File: config.mk
export PLATFORM = asap7
export DESIGN_NAME = fir_ctrl_sequencer
export DESIGN_NICKNAME = d
export VERILOG_FILES = /design/src/rtl/fir_ctrl_sequencer.sv
export SDC_FILE = /design/constraint.sdc
export NUM_CORES = 1
export LEC_CHECK = 0
export ABC_AREA = 0
export BUFFER_PORTS_ARGS = -buffer_cell BUFx3_ASAP7_75t_R
export CAP_MARGIN = 30
export CORE_ASPECT_RATIO = 2
export CORE_MARGIN = 2
export CORE_UTILIZATION = 50
export CORNER = TC
export CTS_CLUSTER_SIZE = 8
export DETAILED_ROUTE_END_ITERATION = 6
export PLACE_DENSITY_LB_ADDON = 0.08
export SETUP_SLACK_MARGIN = 20.0
export SYNTH_ARGS = -nofsm -noshare
export SYNTH_HDL_FRONTEND = slang
export SYNTH_SLANG_ARGS = --single-unit
File: constraint.sdc
# times in ps, capacitances in fF
create_clock -name clk_12m_i -period 490 [get_ports clk_12m_i]
set_input_delay 0 -clock clk_12m_i [delete_from_list [all_inputs] [get_ports clk_12m_i]]
set_output_delay 0 -clock clk_12m_i [all_outputs]
set_load 1 [all_outputs]
File: src/rtl/fir_ctrl_sequencer.sv
// Drives the reconfigurable FIR from the 12 MHz domain. Host coefficients are staged in a FIFO and
// written as bursts to four banks. Each sample strobe triggers one memory-read/MAC sweep.
//
// state | meaning
// IDLE  | nothing driven; a pending sample is served first, then a full bank of staged coefficients
// RD    | TAPS-cycle memory-read/MAC sweep for the captured module and sample
// WR    | TAPS-cycle coefficient burst into the current bank, popping the FIFO each cycle
module fir_ctrl_sequencer #(
    parameter int TAPS       = 10,
    parameter int FIFO_DEPTH = 16
) (
    input  logic        clk_12m_i,
    input  logic        rst_i,
    input  logic        en_sample_600k_i,
    input  logic [2:0]  fir_in_i,
    input  logic [1:0]  rd_sel_i,
    input  logic        coeff_wr_valid_i,
    input  logic [15:0] coeff_wr_data_i,
    output logic        coeff_wr_ready_o,
    output logic        coeff_update_flag_o,
    output logic [15:0] wt_dt_ram_o,
    output logic        mem_rd_flag_o,
    output logic [1:0]  module_sel_o,
    output logic [2:0]  fir_in_o,
    output logic        coeff_loaded_o,
    output logic        overrun_o
);

    localparam int PTR_W = (FIFO_DEPTH > 1) ? $clog2(FIFO_DEPTH) : 1;
    localparam int CNT_W = $clog2(FIFO_DEPTH + 1);
    localparam int TAP_W = (TAPS > 1) ? $clog2(TAPS) : 1;

    localparam logic [1:0] ST_IDLE = 2'd0;
    localparam logic [1:0] ST_RD   = 2'd1;
    localparam logic [1:0] ST_WR   = 2'd2;

    logic [1:0]       state_q, state_d;
    logic [TAP_W-1:0] cnt_q, cnt_d;
    logic [1:0]       bank_q, bank_d;
    logic             pend_q, pend_d;
    logic             pend_consume;
    logic [2:0]       cap_fir_q, cap_fir_d;
    logic [1:0]       cap_sel_q, cap_sel_d;

    logic [15:0]      fifo_mem [FIFO_DEPTH];
    logic [PTR_W-1:0] wr_ptr_q, wr_ptr_d;
    logic [PTR_W-1:0] rd_ptr_q, rd_ptr_d;
    logic [CNT_W-1:0] count_q, count_d;
    logic             push, pop;

    logic             ready_q, ready_d;
    logic             upd_q, upd_d;
    logic [15:0]      wt_q, wt_d;
    logic             mem_rd_q, mem_rd_d;
    logic [1:0]       sel_q, sel_d;
    logic [2:0]       fir_q, fir_d;
    logic             loaded_q, loaded_d;
    logic             overrun_q, overrun_d;

    always_comb begin
        state_d      = state_q;
        cnt_d        = cnt_q;
        bank_d       = bank_q;
        loaded_d     = loaded_q;
        pend_consume = 1'b0;
        case (state_q)
            ST_IDLE: begin
                if (pend_q) begin
                    state_d      = ST_RD;
                    cnt_d        = '0;
                    pend_consume = 1'b1;
                end else if (count_q >= CNT_W'(TAPS)) begin
                    state_d = ST_WR;
                    cnt_d   = '0;
                end
            end
            ST_RD: begin
                if (cnt_q == TAP_W'(TAPS - 1)) begin
                    state_d = ST_IDLE;
                end else begin
                    cnt_d = cnt_q + 1'b1;
                end
            end
            ST_WR: begin
                if (cnt_q == TAP_W'(TAPS - 1)) begin
                    state_d = ST_IDLE;
                    bank_d  = bank_q + 2'd1;
                    if (bank_q == 2'd3) begin
                        loaded_d = 1'b1;
                    end
                end else begin
                    cnt_d = cnt_q + 1'b1;
                end
            end
            default: begin
                state_d = ST_IDLE;
                cnt_d   = '0;
            end
        endcase
    end

    // A strobe in the same cycle the previous one is consumed is a fresh request, not a loss.
    always_comb begin
        pend_d    = pend_q;
        cap_fir_d = cap_fir_q;
        cap_sel_d = cap_sel_q;
        overrun_d = overrun_q;
        if (pend_consume) begin
            pend_d = 1'b0;
        end
        if (en_sample_600k_i) begin
            pend_d    = 1'b1;
            cap_fir_d = fir_in_i;
            cap_sel_d = rd_sel_i;
            if (pend_q && !pend_consume) begin
                overrun_d = 1'b1;
            end
        end
    end

    assign push = coeff_wr_valid_i && ready_q;
    assign pop  = (state_d == ST_WR);

    always_comb begin
        wr_ptr_d = wr_ptr_q;
        rd_ptr_d = rd_ptr_q;
        if (push) begin
            wr_ptr_d = (wr_ptr_q == PTR_W'(FIFO_DEPTH - 1)) ? '0 : wr_ptr_q + 1'b1;
        end
        if (pop) begin
            rd_ptr_d = (rd_ptr_q == PTR_W'(FIFO_DEPTH - 1)) ? '0 : rd_ptr_q + 1'b1;
        end
        case ({push, pop})
            2'b10:   count_d = count_q + 1'b1;
            2'b01:   count_d = count_q - 1'b1;
            default: count_d = count_q;
        endcase
        ready_d = (count_d < CNT_W'(FIFO_DEPTH));
    end

    // Outputs are registered from the next state so they line up with the state they belong to.
    always_comb begin
        mem_rd_d = 1'b0;
        upd_d    = 1'b0;
        wt_d     = '0;
        sel_d    = '0;
        fir_d    = '0;
        case (state_d)
            ST_RD: begin
                mem_rd_d = 1'b1;
                if (state_q != ST_RD) begin
                    sel_d = cap_sel_q;
                    fir_d = cap_fir_q;
                end else begin
                    sel_d = sel_q;
                end
            end
            ST_WR: begin
                upd_d = 1'b1;
                sel_d = bank_q;
                wt_d  = fifo_mem[rd_ptr_q];
            end
            default: begin
                sel_d = '0;
            end
        endcase
    end

    always_ff @(posedge clk_12m_i) begin
        if (push) begin
            fifo_mem[wr_ptr_q] <= coeff_wr_data_i;
        end
    end

    always_ff @(posedge clk_12m_i) begin
        if (rst_i) begin
            state_q   <= ST_IDLE;
            cnt_q     <= '0;
            bank_q    <= '0;
            pend_q    <= 1'b0;
            cap_fir_q <= '0;
            cap_sel_q <= '0;
            wr_ptr_q  <= '0;
            rd_ptr_q  <= '0;
            count_q   <= '0;
            ready_q   <= 1'b1;
            upd_q     <= 1'b0;
            wt_q      <= '0;
            mem_rd_q  <= 1'b0;
            sel_q     <= '0;
            fir_q     <= '0;
            loaded_q  <= 1'b0;
            overrun_q <= 1'b0;
        end else begin
            state_q   <= state_d;
            cnt_q     <= cnt_d;
            bank_q    <= bank_d;
            pend_q    <= pend_d;
            cap_fir_q <= cap_fir_d;
            cap_sel_q <= cap_sel_d;
            wr_ptr_q  <= wr_ptr_d;
            rd_ptr_q  <= rd_ptr_d;
            count_q   <= count_d;
            ready_q   <= ready_d;
            upd_q     <= upd_d;
            wt_q      <= wt_d;
            mem_rd_q  <= mem_rd_d;
            sel_q     <= sel_d;
            fir_q     <= fir_d;
            loaded_q  <= loaded_d;
            overrun_q <= overrun_d;
        end
    end

    assign coeff_wr_ready_o    = ready_q;
    assign coeff_update_flag_o = upd_q;
    assign wt_dt_ram_o         = wt_q;
    assign mem_rd_flag_o       = mem_rd_q;
    assign module_sel_o        = sel_q;
    assign fir_in_o            = fir_q;
    assign coeff_loaded_o      = loaded_q;
    assign overrun_o           = overrun_q;

endmodule

Yosys cells after proc, flatten, opt, wreduce, memory -nomap -nowiden
Memory sizes are Yosys's and may differ from the RTL's. A register that Yosys moved wholly into a read port is not among the register bits.
Cells that the tools add are included.
- bitwise operators: 3
- reductions and logical operators: 12
- muxes and demuxes: 21
- $lt $le $gt $ge: 2
- add/subtract/negate cells: 6
- eq/ne operators: 14
- operator list (kind ; count):
    2-to-1 mux 4 bit ; 5
    adder 4 x 1 -> 4 bit (second input constant) ; 3
    equality test 4 bit (second input constant) ; 3
    one-hot mux 5 bit (2 select lines) ; 1
    equality test 2 bit (second input constant) ; 4
    2-to-1 mux 1 bit ; 8
    2-to-1 mux 2 bit ; 4
    one-hot mux 2 bit (2 select lines) ; 2
    one-hot mux 4 bit (2 select lines) ; 1
    equality test 2 x 1 -> 1 bit (second input constant) ; 3
    AND reduction 2 bit ; 3
    adder 5 x 1 -> 5 bit (second input constant) ; 1
    greater-or-equal comparator 5 x 4 -> 1 bit (second input constant) ; 1
    < comparator 5 bit (second input constant) ; 1
    subtractor 5 x 1 -> 5 bit (second input constant) ; 1
    != test 2 bit (second input constant) ; 2
    OR reduction 2 bit ; 2
    != test 3 bit (second input constant) ; 1
    inverter 1 bit ; 3
    AND reduction 3 bit ; 1
    OR reduction 3 bit ; 1
    adder 2 x 1 -> 2 bit (second input constant) ; 1
    logical AND 1 bit ; 2
    logical NOT 2 bit ; 1
    other kinds (3) ; 3
- word-level logic and storage cells: 75
- bits of input ports: 25
- output and inout bits: 26
- memory bits (writable): 256
- memories: 1
- register bits: 37
- memories (name ; words ; width ; read ports ; clocked after memory_dff ; write ports ; line ; RTL):
    fifo_mem ; 16 ; 16 ; 1 ; 1 ; 1 ; 45 ; logic [15:0] fifo_mem [FIFO_DEPTH];

Longest topological paths before layout
Gate-level depths: netlist of run 1.
- word-level depth: 8
- gate-level depth with buffers: 12
- depth with buffers taken out: 11

Worst setup path after synthesis of run 1
Ideal clock, no wire load.
- path kind: flip-flop to flip-flop
- start: register cnt_q[0]
- end: register ready_q, in the netlist coeff_wr_ready_o
- setup slack: 93.1 ps
- stages on the path, launching flop included: 13
- path buffers: 1
- required time: 472.6 ps
- arrival time: 379.5 ps
- period minus slack after synthesis: 396.9 ps
- library setup time: 17.4 ps
- path through: DFFHQNx1 INVx2 AND4x1 BUFx6f OAI21x1 AND2x2 FAx1 INVx1 AND5x1 OA211x2 AO21x1 XOR2x2 OR2x2
- word-level cells in the longest chain between the ends: 7
- elaborated cells on any way between the ends: 8
- classes of those cells: order compare (1); eq/ne (4); mux (3)
- RTL lines (what ; line ; RTL):
    start: declaration ; 38 ; logic [TAP_W-1:0] cnt_q, cnt_d;
    start signal: assignment ; 196 ; cnt_q <= cnt_d;
    equality test 4 bit * ; 78, 85 ;
    2-to-1 mux 2 bit * ; 78, 85 ;
    one-hot mux 2 bit (2 select lines) * ; 66 ; case (state_q)
    equality test 2 bit * ; 122 ; assign pop = (state_d == ST_WR);
    equality test 2 x 1 -> 1 bit / equality test 2 bit (equally long branches) ; 133 ; case ({push, pop})
    one-hot mux 5 bit (2 select lines) * ; 133 ;
    < comparator 5 bit * ; 138 ; ready_d = (count_d < CNT_W'(FIFO_DEPTH));
    end signal: assignment ; 204 ; ready_q <= ready_d;
    end: declaration ; 51 ; logic ready_q, ready_d;
Mark *: on every way between the ends. The rest lies on a longest branch, timed or not.
A chain may end at the register's enable or synchronous reset.

Worst setup path in the final report of run 1
- start: register state_q[0]
- end: register ready_q, in the netlist coeff_wr_ready_o
- word-level cells in the longest chain between the ends: 7
- elaborated cells on any way between the ends: 13
- classes of those cells: order compare (1); eq/ne (5); mux (5); reduce/logical (2)
- RTL lines (what ; line ; RTL):
    start: declaration ; 37 ; logic [1:0] state_q, state_d;
    start signal: assignment ; 195 ; state_q <= state_d;
    equality test 2 bit, or another cell as far along ; 66 ;
    OR reduction 2 bit (no line) / 2-to-1 mux 2 bit (equally long branches) ; -- ;
    one-hot mux 2 bit (2 select lines) * ; 66 ;
    equality test 2 bit * ; 122 ;
    equality test 2 x 1 -> 1 bit / equality test 2 bit (equally long branches) ; 133 ;
    one-hot mux 5 bit (2 select lines) * ; 133 ;
    < comparator 5 bit * ; 138 ;
Marked as above.

==> qor.csv, run 1 <==
metric;value;unit
wl;4390;um
grtUsageTotal;8.66;%
drtPass1Iterations;4;
hold_violations;0;
ir_drop;0.00356;V
wire_per_inst;2.29;um
area_growth_syn_to_layout;11.0;%
status;completed;
postCtsSetupBuffers;0;
io_buffer_count;50;
ys_seq_area_share;43.6;%
r2r_start;state_q[0];
fin_util;56.4;%
die_w;18.3;um
cp.required;563;ps
tightest_slew;301;ps
insertion_delay;94;ps
start_util;50.8;%
startpoint;state_q[0];
synth.cell_area;205;um2
grt_max_degree;142;
synth-seq-cells;307;
slew_viol_final;0;
chipHeight;32.7;um
vias;13457;
startpoint_type;register;
grt.overflow.total;0;
grt_first_pass_wirelength;6650;um
cp_max_fo;9;
powerDensity;11000;nW/um2
ys_warn_count;1;
clk_pin_slew;10;ps
syn_area_per_cell;0.127;um2
htreeDepth;2;
drive_above_1_share;28.3;%
dp_hpwl;2490;um
cts_tree;built;
min_period_over_period;87.5;%
nFillCells;2123;
cts_buffers;44;
finalSetupViolations;0;
grt_pass1_vias;12272;
layout.nets;1727;
fin_crit;429;ps
relSlewSlack;5.86;%
drt_iter0_markers;234;
cts_num_sinks;307;
critPathArrivalTime;502;ps
power.leakage;218;nW
drv_cap;0;
fmax;2.33;GHz
synth_nets;1650;
drtAntennaViolNets;0;
antenna_cells;0;
reg2reg_to;coeff_wr_ready_o;
hold_path.class;input port to register;
syn_inst;1623;
ys_types;38;
fin_setup_tns;0;ps
rows;105;
gp_congestion;0.541;
r2r_slack;61;ps
drc_errors;0;
fin_skew;9.43;ps
endpoint;coeff_wr_ready_o;
worstRegToRegCells;11;
rsz0062_at_grt;false;
die_area;599;um2
via_per_inst;7.02;
ios;51;
root_buffer;BUFx8;
clockBufferDepth;3;
cp-end-kind;register;
critPathKind;register to register;
core_area;404;um2
==> layout by cell type (no fill, tap or decap), types with 4 or more instances in the layout <==
| cell type | instances |
|---|---|
| DFFHQNx1 | 305 |
| NAND2x1 | 204 |
| AO21x1 | 201 |
| NOR2x1 | 200 |
| INVx1 | 176 |
| OA211x2 | 138 |
| BUFx2 | 104 |
| OA21x2 | 84 |
| OR3x1 | 75 |
| BUFx3 | 60 |
| BUFx16f | 39 |
| AND3x1 | 36 |
| AND2x2 | 9 |
| AND2x4 | 6 |
| AOI21x1 | 6 |
| AND3x4 | 5 |
| BUFx8 | 5 |
| XNOR2x2 | 4 |
| AO21x2 | 4 |
| BUFx6f | 4 |
==> final cells by class <==
type,count,area (um2),share of cell area [%]
clock inverter,2,0.525,0.230
clock buffer,52,14.3,6.29
multi-input combinational,1004,96.3,42.2
sequential,307,89.6,39.3
tap,210,6.12,2.69
timing repair buffer,162,13.1,5.75
inverter,181,8.03,3.52
==> layer usage <==
metal  GRT usage (%)  vias to the layer above  wire [um]  part of all wire (%)
M7                 0                        -          0                     0
M2              18.5                     7414       1670                    38
M1                 -                     5442          -                     -
M3              19.6                      534       2330                    53
M6                 0                        0          0                     0
M5              1.88                        0         98                   2.2
M4              1.48                       67        293                   6.7
==> power by group <==
part / internal, mW / switching (mW) / total, mW / leakage (nW)
Combinational: 0.294 / 0.215 / 0.509 / 128
Sequential: 0.959 / 0.0912 / 1.05 / 67.4
Clock: 0.613 / 0.327 / 0.940 / 22.8
==> state kept, by name (all words and copies together) (netlist names), 2 cells and up <==
signal        flops
bank_q            2
cap_fir_q         3
cap_sel_q         2
cnt_q             4
count_q           5
fifo_mem        256
fir_in_o          3
module_sel_o      2
rd_ptr_q          4
state_q           2
wr_ptr_q          4
wt_dt_ram_o      16
==> cell usage after synthesis (all sizes together) <==
cell      n  share of area, %
DFFHQN  307                44
AO21    205               8.8
NAND2   204               8.7
NOR2    200               8.5
INV     181               3.9
OA211   138               7.8
BUF     131               5.6
OA21     84               4.2
OR3      75               3.2
AND3     43               2.1
AND2     15              0.81
XNOR2     7              0.57
AOI21     6              0.34
AND5      4              0.40
OR4       4              0.21
AND4      3              0.15
OR5       3              0.17
XOR2      3              0.23
AOI211    2              0.17
FA        2              0.20
OAI21     2              0.11
OR2       2             0.085
AO221     1             0.071
NAND3     1             0.078
==> worst min path at each step <==
stage                             start               end  cells after the start
finish               coeff_wr_data_i[3]    fifo_mem[0][3]                      5
global route         coeff_wr_data_i[8]    fifo_mem[2][8]                      5
CTS                 coeff_wr_data_i[11]  fifo_mem[13][11]                      5
detailed placement     en_sample_600k_i            pend_q                      2
global placement       en_sample_600k_i            pend_q                      2
floorplan           coeff_wr_data_i[11]   fifo_mem[1][11]                      1
==> cell families (layout without fill, tap and decap cells) <==
| group | Yosys count | in the layout | synth area share (%) |
|---|---|---|---|
| simple gates | 554 | 554 | 24.4 |
| compound gates | 438 | 438 | 21.5 |
| buf+inv | 312 | 397 | 9.55 |
| flops | 307 | 307 | 43.6 |
| xor+xnor | 10 | 10 | 0.802 |
| fa+ha+maj | 2 | 2 | 0.199 |
==> per-stage QoR <==
step / setup WS [ps] / hold WS, ps / power [mW] / instance area, um2 / cells
6_report: 61.0 / 4.43 / 2.50 / 228 / 1918
5_1_grt: 45.1 / 2.21 / 2.57 / 228 / 1918
4_1_cts: 60.1 / 0.0459 / 2.51 / 228 / 1918
3_5_place_dp: 66.7 / 30.3 / 1.55 / 206 / 1767
3_3_place_gp: 70.2 / 29.7 / 1.55 / 206 / 1767
2_1_floorplan: 93.1 / 8.20 / 1.51 / 205 / 1623
==> worst max-delay path, cell delays in order (launching register included) <==
cell and delay [ps]:
DFFHQNx1 82, NAND3x1 35, AO21x1 29, OAI21x1 31, AND2x2 39, FAx1 27, INVx1 22, AND5x1 30
OA211x2 34, AO21x1 24, XOR2x2 36, OR2x2 19
==> what timing repair did <==
action                                  in CTS  in global routing
hold endpoints to repair                   284                  0
hold buffers                                97                  0
gates resized for setup                      0                  0
endpoints found under the setup margin       0                  0
(Power assumes the default switching activity.)
==> run 2: changes to the inputs <==
--- a/config.mk
+++ b/config.mk
@@ -15,5 +15,5 @@
 export CTS_CLUSTER_SIZE = 8
 export DETAILED_ROUTE_END_ITERATION = 6
-export PLACE_DENSITY_LB_ADDON = 0.08
+export PLACE_DENSITY = 0.71
 export SETUP_SLACK_MARGIN = 20.0
 export SYNTH_ARGS = -nofsm -noshare
==> constraint.sdc (replaced) <==
# times in ps, capacitances in fF
create_clock -name clk_12m_i -period 490 [get_ports clk_12m_i]
set_input_delay 49 -clock clk_12m_i [delete_from_list [all_inputs] [get_ports clk_12m_i]]
set_output_delay 49 -clock clk_12m_i [all_outputs]
set_load 1 [all_outputs]
==> qor.csv, run 2 (synthesized netlist as in run 1, its figures left out) <==
metric;value;unit;change
root_buffer;BUFx8;;unchanged
power_frac_seq;42.2;%;was 42.0%
worstPathCellList;INVx2 -> AND4x1 -> OAI21x1 -> AND2x2 -> FAx1 -> INVx1 -> AND5x1 -> OA211x2 -> AO21x1 -> XOR2x2 -> OR2x2;;was NAND3x1 -> AO21x1 -> OAI21x1 -> AND2x2 -> FAx1 -> INVx1 -> AND5x1 -> OA211x2 -> AO21x1 -> XOR2x2 -> OR2x2
min_to;cap_sel_q[0];;was fifo_mem[0][3]
die_w;18.3;um;unchanged
grt_pass1_vias;11955;;was 12272
startpoint_type;register;;unchanged
cp-end-kind;register;;unchanged
cts_num_sinks;307;;unchanged
largest_reg_flops;256;;unchanged
rsz0062_at_grt;false;;unchanged
cts_buffers;44;;unchanged
cp_max_fo;8;;was 9
layout_commonest_cell;DFFHQNx1;;unchanged
min_period_over_period;88.8;%;was 87.5%
clkPwrFrac;37.9;%;was 37.6%
final_cell_area;224;um2;was 228 um2
rows;105;;unchanged
antenna_cells;0;;unchanged
chipHeight;32.7;um;unchanged
slowest_stage;DFFHQNx1;;unchanged
hold_path.class;input port to register;;unchanged
relSlewSlack;36.5;%;was 5.86%
worstRegToRegCells;11;;unchanged
fin_hold_ws;4.28;ps;was 4.43 ps
clockBufferDepth;3;;unchanged
critPathArrivalTime;516;ps;was 502 ps
via_per_inst;7.23;;was 7.02
setup_slack;55.0;ps;was 61.0 ps
hold_violations;0;;unchanged
grt.overflow.total;0;;unchanged
drv_cap;0;;unchanged
comb_power_share;19.9;%;was 20.4%
fmax;2.30;GHz;was 2.33 GHz
dp_slack;59.8;ps;was 66.7 ps
die_area;599;um2;unchanged
powerDensity;11100;nW/um2;was 11000 nW/um2
fin_setup_tns;0;ps;unchanged
grt_max_degree;182;;was 142
grtUsagem2;17.4;%;was 18.5%
grt_busiest_layer;M3;;unchanged
m3_usage;18.4;%;was 19.6%
p_int;1.86;mW;was 1.87 mW
htreeDepth;2;;unchanged
start_util;50.8;%;unchanged
io_buffer_count;50;;unchanged
drtPass1Iterations;4;;unchanged
switching_share;25.4;%;was 25.3%
placed_cell_area;206;um2;about the same
postCtsSetupBuffers;0;;unchanged
p_sw;632;uW;was 633 uW
tightest_slew;203;ps;was 301 ps
wire_per_inst;2.27;um;was 2.29 um
insertion_delay;97;ps;was 94 ps
hold_path_startpoint;rd_sel_i[0];;was coeff_wr_data_i[3]
reg2reg_to;coeff_wr_ready_o;;unchanged
core_area;404;um2;unchanged
r2r_slack;55;ps;was 61 ps
critical-path-max-stage-delay;70;ps;was 82 ps
layout.nets;1658;;was 1727
finalSetupViolations;0;;unchanged
fin_crit;435;ps;was 429 ps
grtUsageTotal;8.22;%;was 8.66%
drc_errors;0;;unchanged
area_growth_syn_to_layout;8.89;%;was 11.0%
wl;4200;um;was 4390 um
status;completed;;unchanged
critPathKind;register to register;;unchanged
final_cell_mix;DFFHQNx1, NAND2x1, AO21x1;;unchanged
drt_iter0_markers;278;;was 234
clk_pin_slew;10;ps;about the same
cts_tree;built;;unchanged
ir_drop;0.00446;V;was 0.00356 V
m4_usage;1.68;%;was 1.48%
finalPower;2.49;mW;was 2.50 mW
top_register;fifo_mem;;unchanged
drtAntennaViolNets;0;;unchanged
ios;51;;unchanged
nFillCells;1971;;was 2123
slew_viol_final;0;;unchanged
r2r_start;cnt_q[0];;was state_q[0]
power.leakage;214;nW;was 218 nW
vias;13366;;was 13457
hold_path_depth;3;;was 5
grt_first_pass_wirelength;6410;um;was 6650 um
dp_hpwl;2460;um;was 2490 um
fin_skew;10.3;ps;was 9.43 ps
cp.required;571;ps;was 563 ps
drive_above_1_share;25.3;%;was 28.3%
gp_congestion;0.556;;was 0.541
## run 2: cell type report
cell class / count / area, um2 / area share, %
Clock buffer: 51 / 14.3 / 6.37
Clock inverter: 3 / 0.962 / 0.430
Inverter: 181 / 8.03 / 3.59
Multi-Input combinational cell: 1004 / 96.3 / 43.1
Sequential cell: 307 / 89.6 / 40.0
Tap cell: 210 / 6.12 / 2.74
Timing Repair Buffer: 93 / 8.43 / 3.77
## run 2: per-layer routing
layer | routed length [um] | vias up | share of wire (%)
M5 | 115 | 0 | 2.7
M7 | 0 | - | 0
M2 | 1500 | 7313 | 36
M3 | 2240 | 641 | 53
M1 | - | 5304 | -
M6 | 0 | 0 | 0
M4 | 345 | 108 | 8.2
## run 2: timing repair
action                    in CTS  in global routing
hold endpoints to repair     273                  1
hold buffers                  27                  1
resized for setup              0                  0
## run 2: stage by stage
step,utilization (%),instances
6_report,55.3,1849
5_1_grt,55.3,1849
4_1_cts,55.2,1847
3_5_place_dp,51.0,1766
3_3_place_gp,51.0,1766
2_1_floorplan,-,1623
## run 2: how the worst max path moves through the flow
stage | cells after the start | startpoint | end | slack, ps
global placement | 11 | cnt_q[0] | coeff_wr_ready_o | 68
CTS | 11 | cnt_q[0] | coeff_wr_ready_o | 60
global route | 11 | cnt_q[0] | coeff_wr_ready_o | 47
floorplan | 12 | cnt_q[0] | coeff_wr_ready_o | 93
finish | 11 | cnt_q[0] | coeff_wr_ready_o | 55
detailed placement | 11 | cnt_q[0] | coeff_wr_ready_o | 60
## run 2: worst max-delay path: cells and delay by family, from the launching register on
family	cells	cell delay (ps)
xor+xnor	1	36
fa+ha+maj	1	28
flops	1	70
buf+inv	2	39
compound gates	3	96
simple gates	4	148
## run 2: power by group through the flow
stage / Sequential (mW) / Clock [mW] / Combinational [mW]
global placement: 1.07 / 0 / 0.479
floorplan: 1.06 / 0 / 0.454
CTS: 1.05 / 0.952 / 0.490
detailed placement: 1.07 / 0 / 0.483
finish: 1.05 / 0.945 / 0.495
global route: 1.06 / 0.979 / 0.520
==> run 3: changes to the inputs <==
Settings changed: CELL_PAD_IN_SITES_DETAIL_PLACEMENT from default to 0, CELL_PAD_IN_SITES_GLOBAL_PLACEMENT from default to 1, PLACE_DENSITY 0.71 to 0.84.
==> qor.csv, run 3 (synthesized netlist as in run 1, its figures left out) <==
metric;value;unit;change
critPathKind;register to register;;unchanged
critPathArrivalTime;510;ps;was 516 ps
grt_pass1_vias;11981;;was 11955
largest_reg_flops;256;;unchanged
grtUsagem2;17.6;%;was 17.4%
fin_setup_tns;0;ps;unchanged
startpoint_type;register;;unchanged
drt_iter0_markers;214;;was 278
start_util;50.8;%;unchanged
tightest_slew;264;ps;was 203 ps
fin_cells;1856;;was 1849
antenna_cells;0;;unchanged
slew_viol_final;0;;unchanged
top_register;fifo_mem;;unchanged
area_growth_syn_to_layout;8.81;%;was 8.89%
slowest_stage;DFFHQNx1;;unchanged
m4_usage;1.58;%;was 1.68%
postCtsSetupBuffers;0;;unchanged
drive_above_1_share;25.6;%;was 25.3%
wire_per_inst;2.28;um;was 2.27 um
root_buffer;BUFx8;;unchanged
min_period_over_period;88.1;%;was 88.8%
insertion_delay;95;ps;was 97 ps
cts_num_sinks;307;;unchanged
fmax;2.32;GHz;was 2.30 GHz
rsz0062_at_grt;false;;unchanged
grt_busiest_layer;M3;;unchanged
via_per_inst;7.19;;was 7.23
fin_hold_ws;6.27;ps;was 4.28 ps
grtUsageTotal;8.32;%;was 8.22%
worstPathCellList;INVx2 -> AND4x1 -> OAI21x1 -> AND2x2 -> FAx1 -> INVx1 -> AND5x1 -> OA211x2 -> AO21x1 -> XOR2x2 -> OR2x2;;unchanged
hold_buffers;26;;was 27
dp_hpwl;2470;um;was 2460 um
grt.overflow.total;0;;unchanged
cp_max_fo;8;;unchanged
gp_congestion;0.553;;was 0.556
drtPass1Iterations;4;;unchanged
io_buffer_count;50;;unchanged
fin_skew;10.4;ps;was 10.3 ps
rows;105;;unchanged
final_cell_mix;DFFHQNx1, NAND2x1, AO21x1;;unchanged
grt_max_degree;145;;was 182
wl;4220;um;was 4200 um
drc_errors;0;;unchanged
clockBufferDepth;3;;unchanged
die_area;599;um2;unchanged
power.leakage;213;nW;was 214 nW
grt_first_pass_wirelength;6450;um;was 6410 um
cp-end-kind;register;;unchanged
drv_cap;0;;unchanged
critical-path-max-stage-delay;69;ps;was 70 ps
status;completed;;unchanged
final_cell_area;224;um2;about the same
layout_commonest_cell;DFFHQNx1;;unchanged
cp.required;569;ps;was 571 ps
finalPower;2.51;mW;was 2.49 mW
finalSetupViolations;0;;unchanged
layout.nets;1655;;was 1658
post_cts_resized;0;;unchanged
fin_crit;432;ps;was 435 ps
cts_tree;built;;unchanged
clk_pin_slew;10;ps;about the same
vias;13347;;was 13366
chipHeight;32.7;um;unchanged
core_area;404;um2;unchanged
powerDensity;11200;nW/um2;was 11100 nW/um2
die_w;18.3;um;unchanged
hold_violations;0;;unchanged
relSlewSlack;17.7;%;was 36.5%
placed_cells;1766;;unchanged
ir_drop;0.00437;V;was 0.00446 V
placed_cell_area;206;um2;about the same
htreeDepth;2;;unchanged
drtAntennaViolNets;0;;unchanged
cts_buffers;44;;unchanged
m3_usage;18.6;%;was 18.4%
ios;51;;unchanged
hold_path.class;input port to register;;unchanged
[run 3: cell count changes in the layout (fill, tap and decap cells not counted), sizes merged]
cell     previous run  this run
BUF               144       152
CKINVDC             2         0
INV               182       183
[run 3: through the flow]
| stage | setup WS, ps | util, % |
|---|---|---|
| floorplan | 93.1 | - |
| global placement | 66.3 | 51.0 |
| detailed placement | 62.7 | 51.0 |
| CTS | 63.5 | 55.3 |
| global route | 43.5 | 55.3 |
| finish | 58.3 | 55.3 |
[run 3: cell type report]
type,instances,area (um2)
clock inverter,2,0.292
tap,210,6.12
sequential,307,89.6
timing repair buffer,90,7.90
multi-input combinational,1004,96.3
clock buffer,62,15.3
fill,2018,181
inverter,181,8.03
[run 3: critical path: cells and delay by family (launching register included)]
kind | cells | cell delay [ps]
AND/OR/NAND/NOR | 4 | 148
adder cells (fa/ha/maj) | 1 | 27
AO/OA/AOI/OAI | 3 | 96
flip-flops | 1 | 69
buffers and inverters | 2 | 37
XOR/XNOR | 1 | 36
[run 3: power breakdown]
part,switching [mW],internal [mW],total (mW)
Clock,0.328,0.643,0.971
Combinational,0.212,0.281,0.493
Sequential,0.0912,0.959,1.05
[run 3: layer usage]
metal  wire [um]  vias to the layer above
M6             0                        0
M7             0                        -
M5           127                        0
M1             -                     5308
M4           301                       86
M3          2210                      609
M2          1580                     7344
[run 3: worst paths after layout]
kind | startpoint | endpoint | slack [ps] | cells after the start
worst max-delay path | cnt_q[0] | coeff_wr_ready_o | 58 | 11
worst min-delay path | fir_in_i[2] | cap_fir_q[2] | 6 | 3
worst max register to register | cnt_q[0] | coeff_wr_ready_o | 58 | 11
worst min register to register | cap_fir_q[1] | fir_in_o[1] | 52 | 1
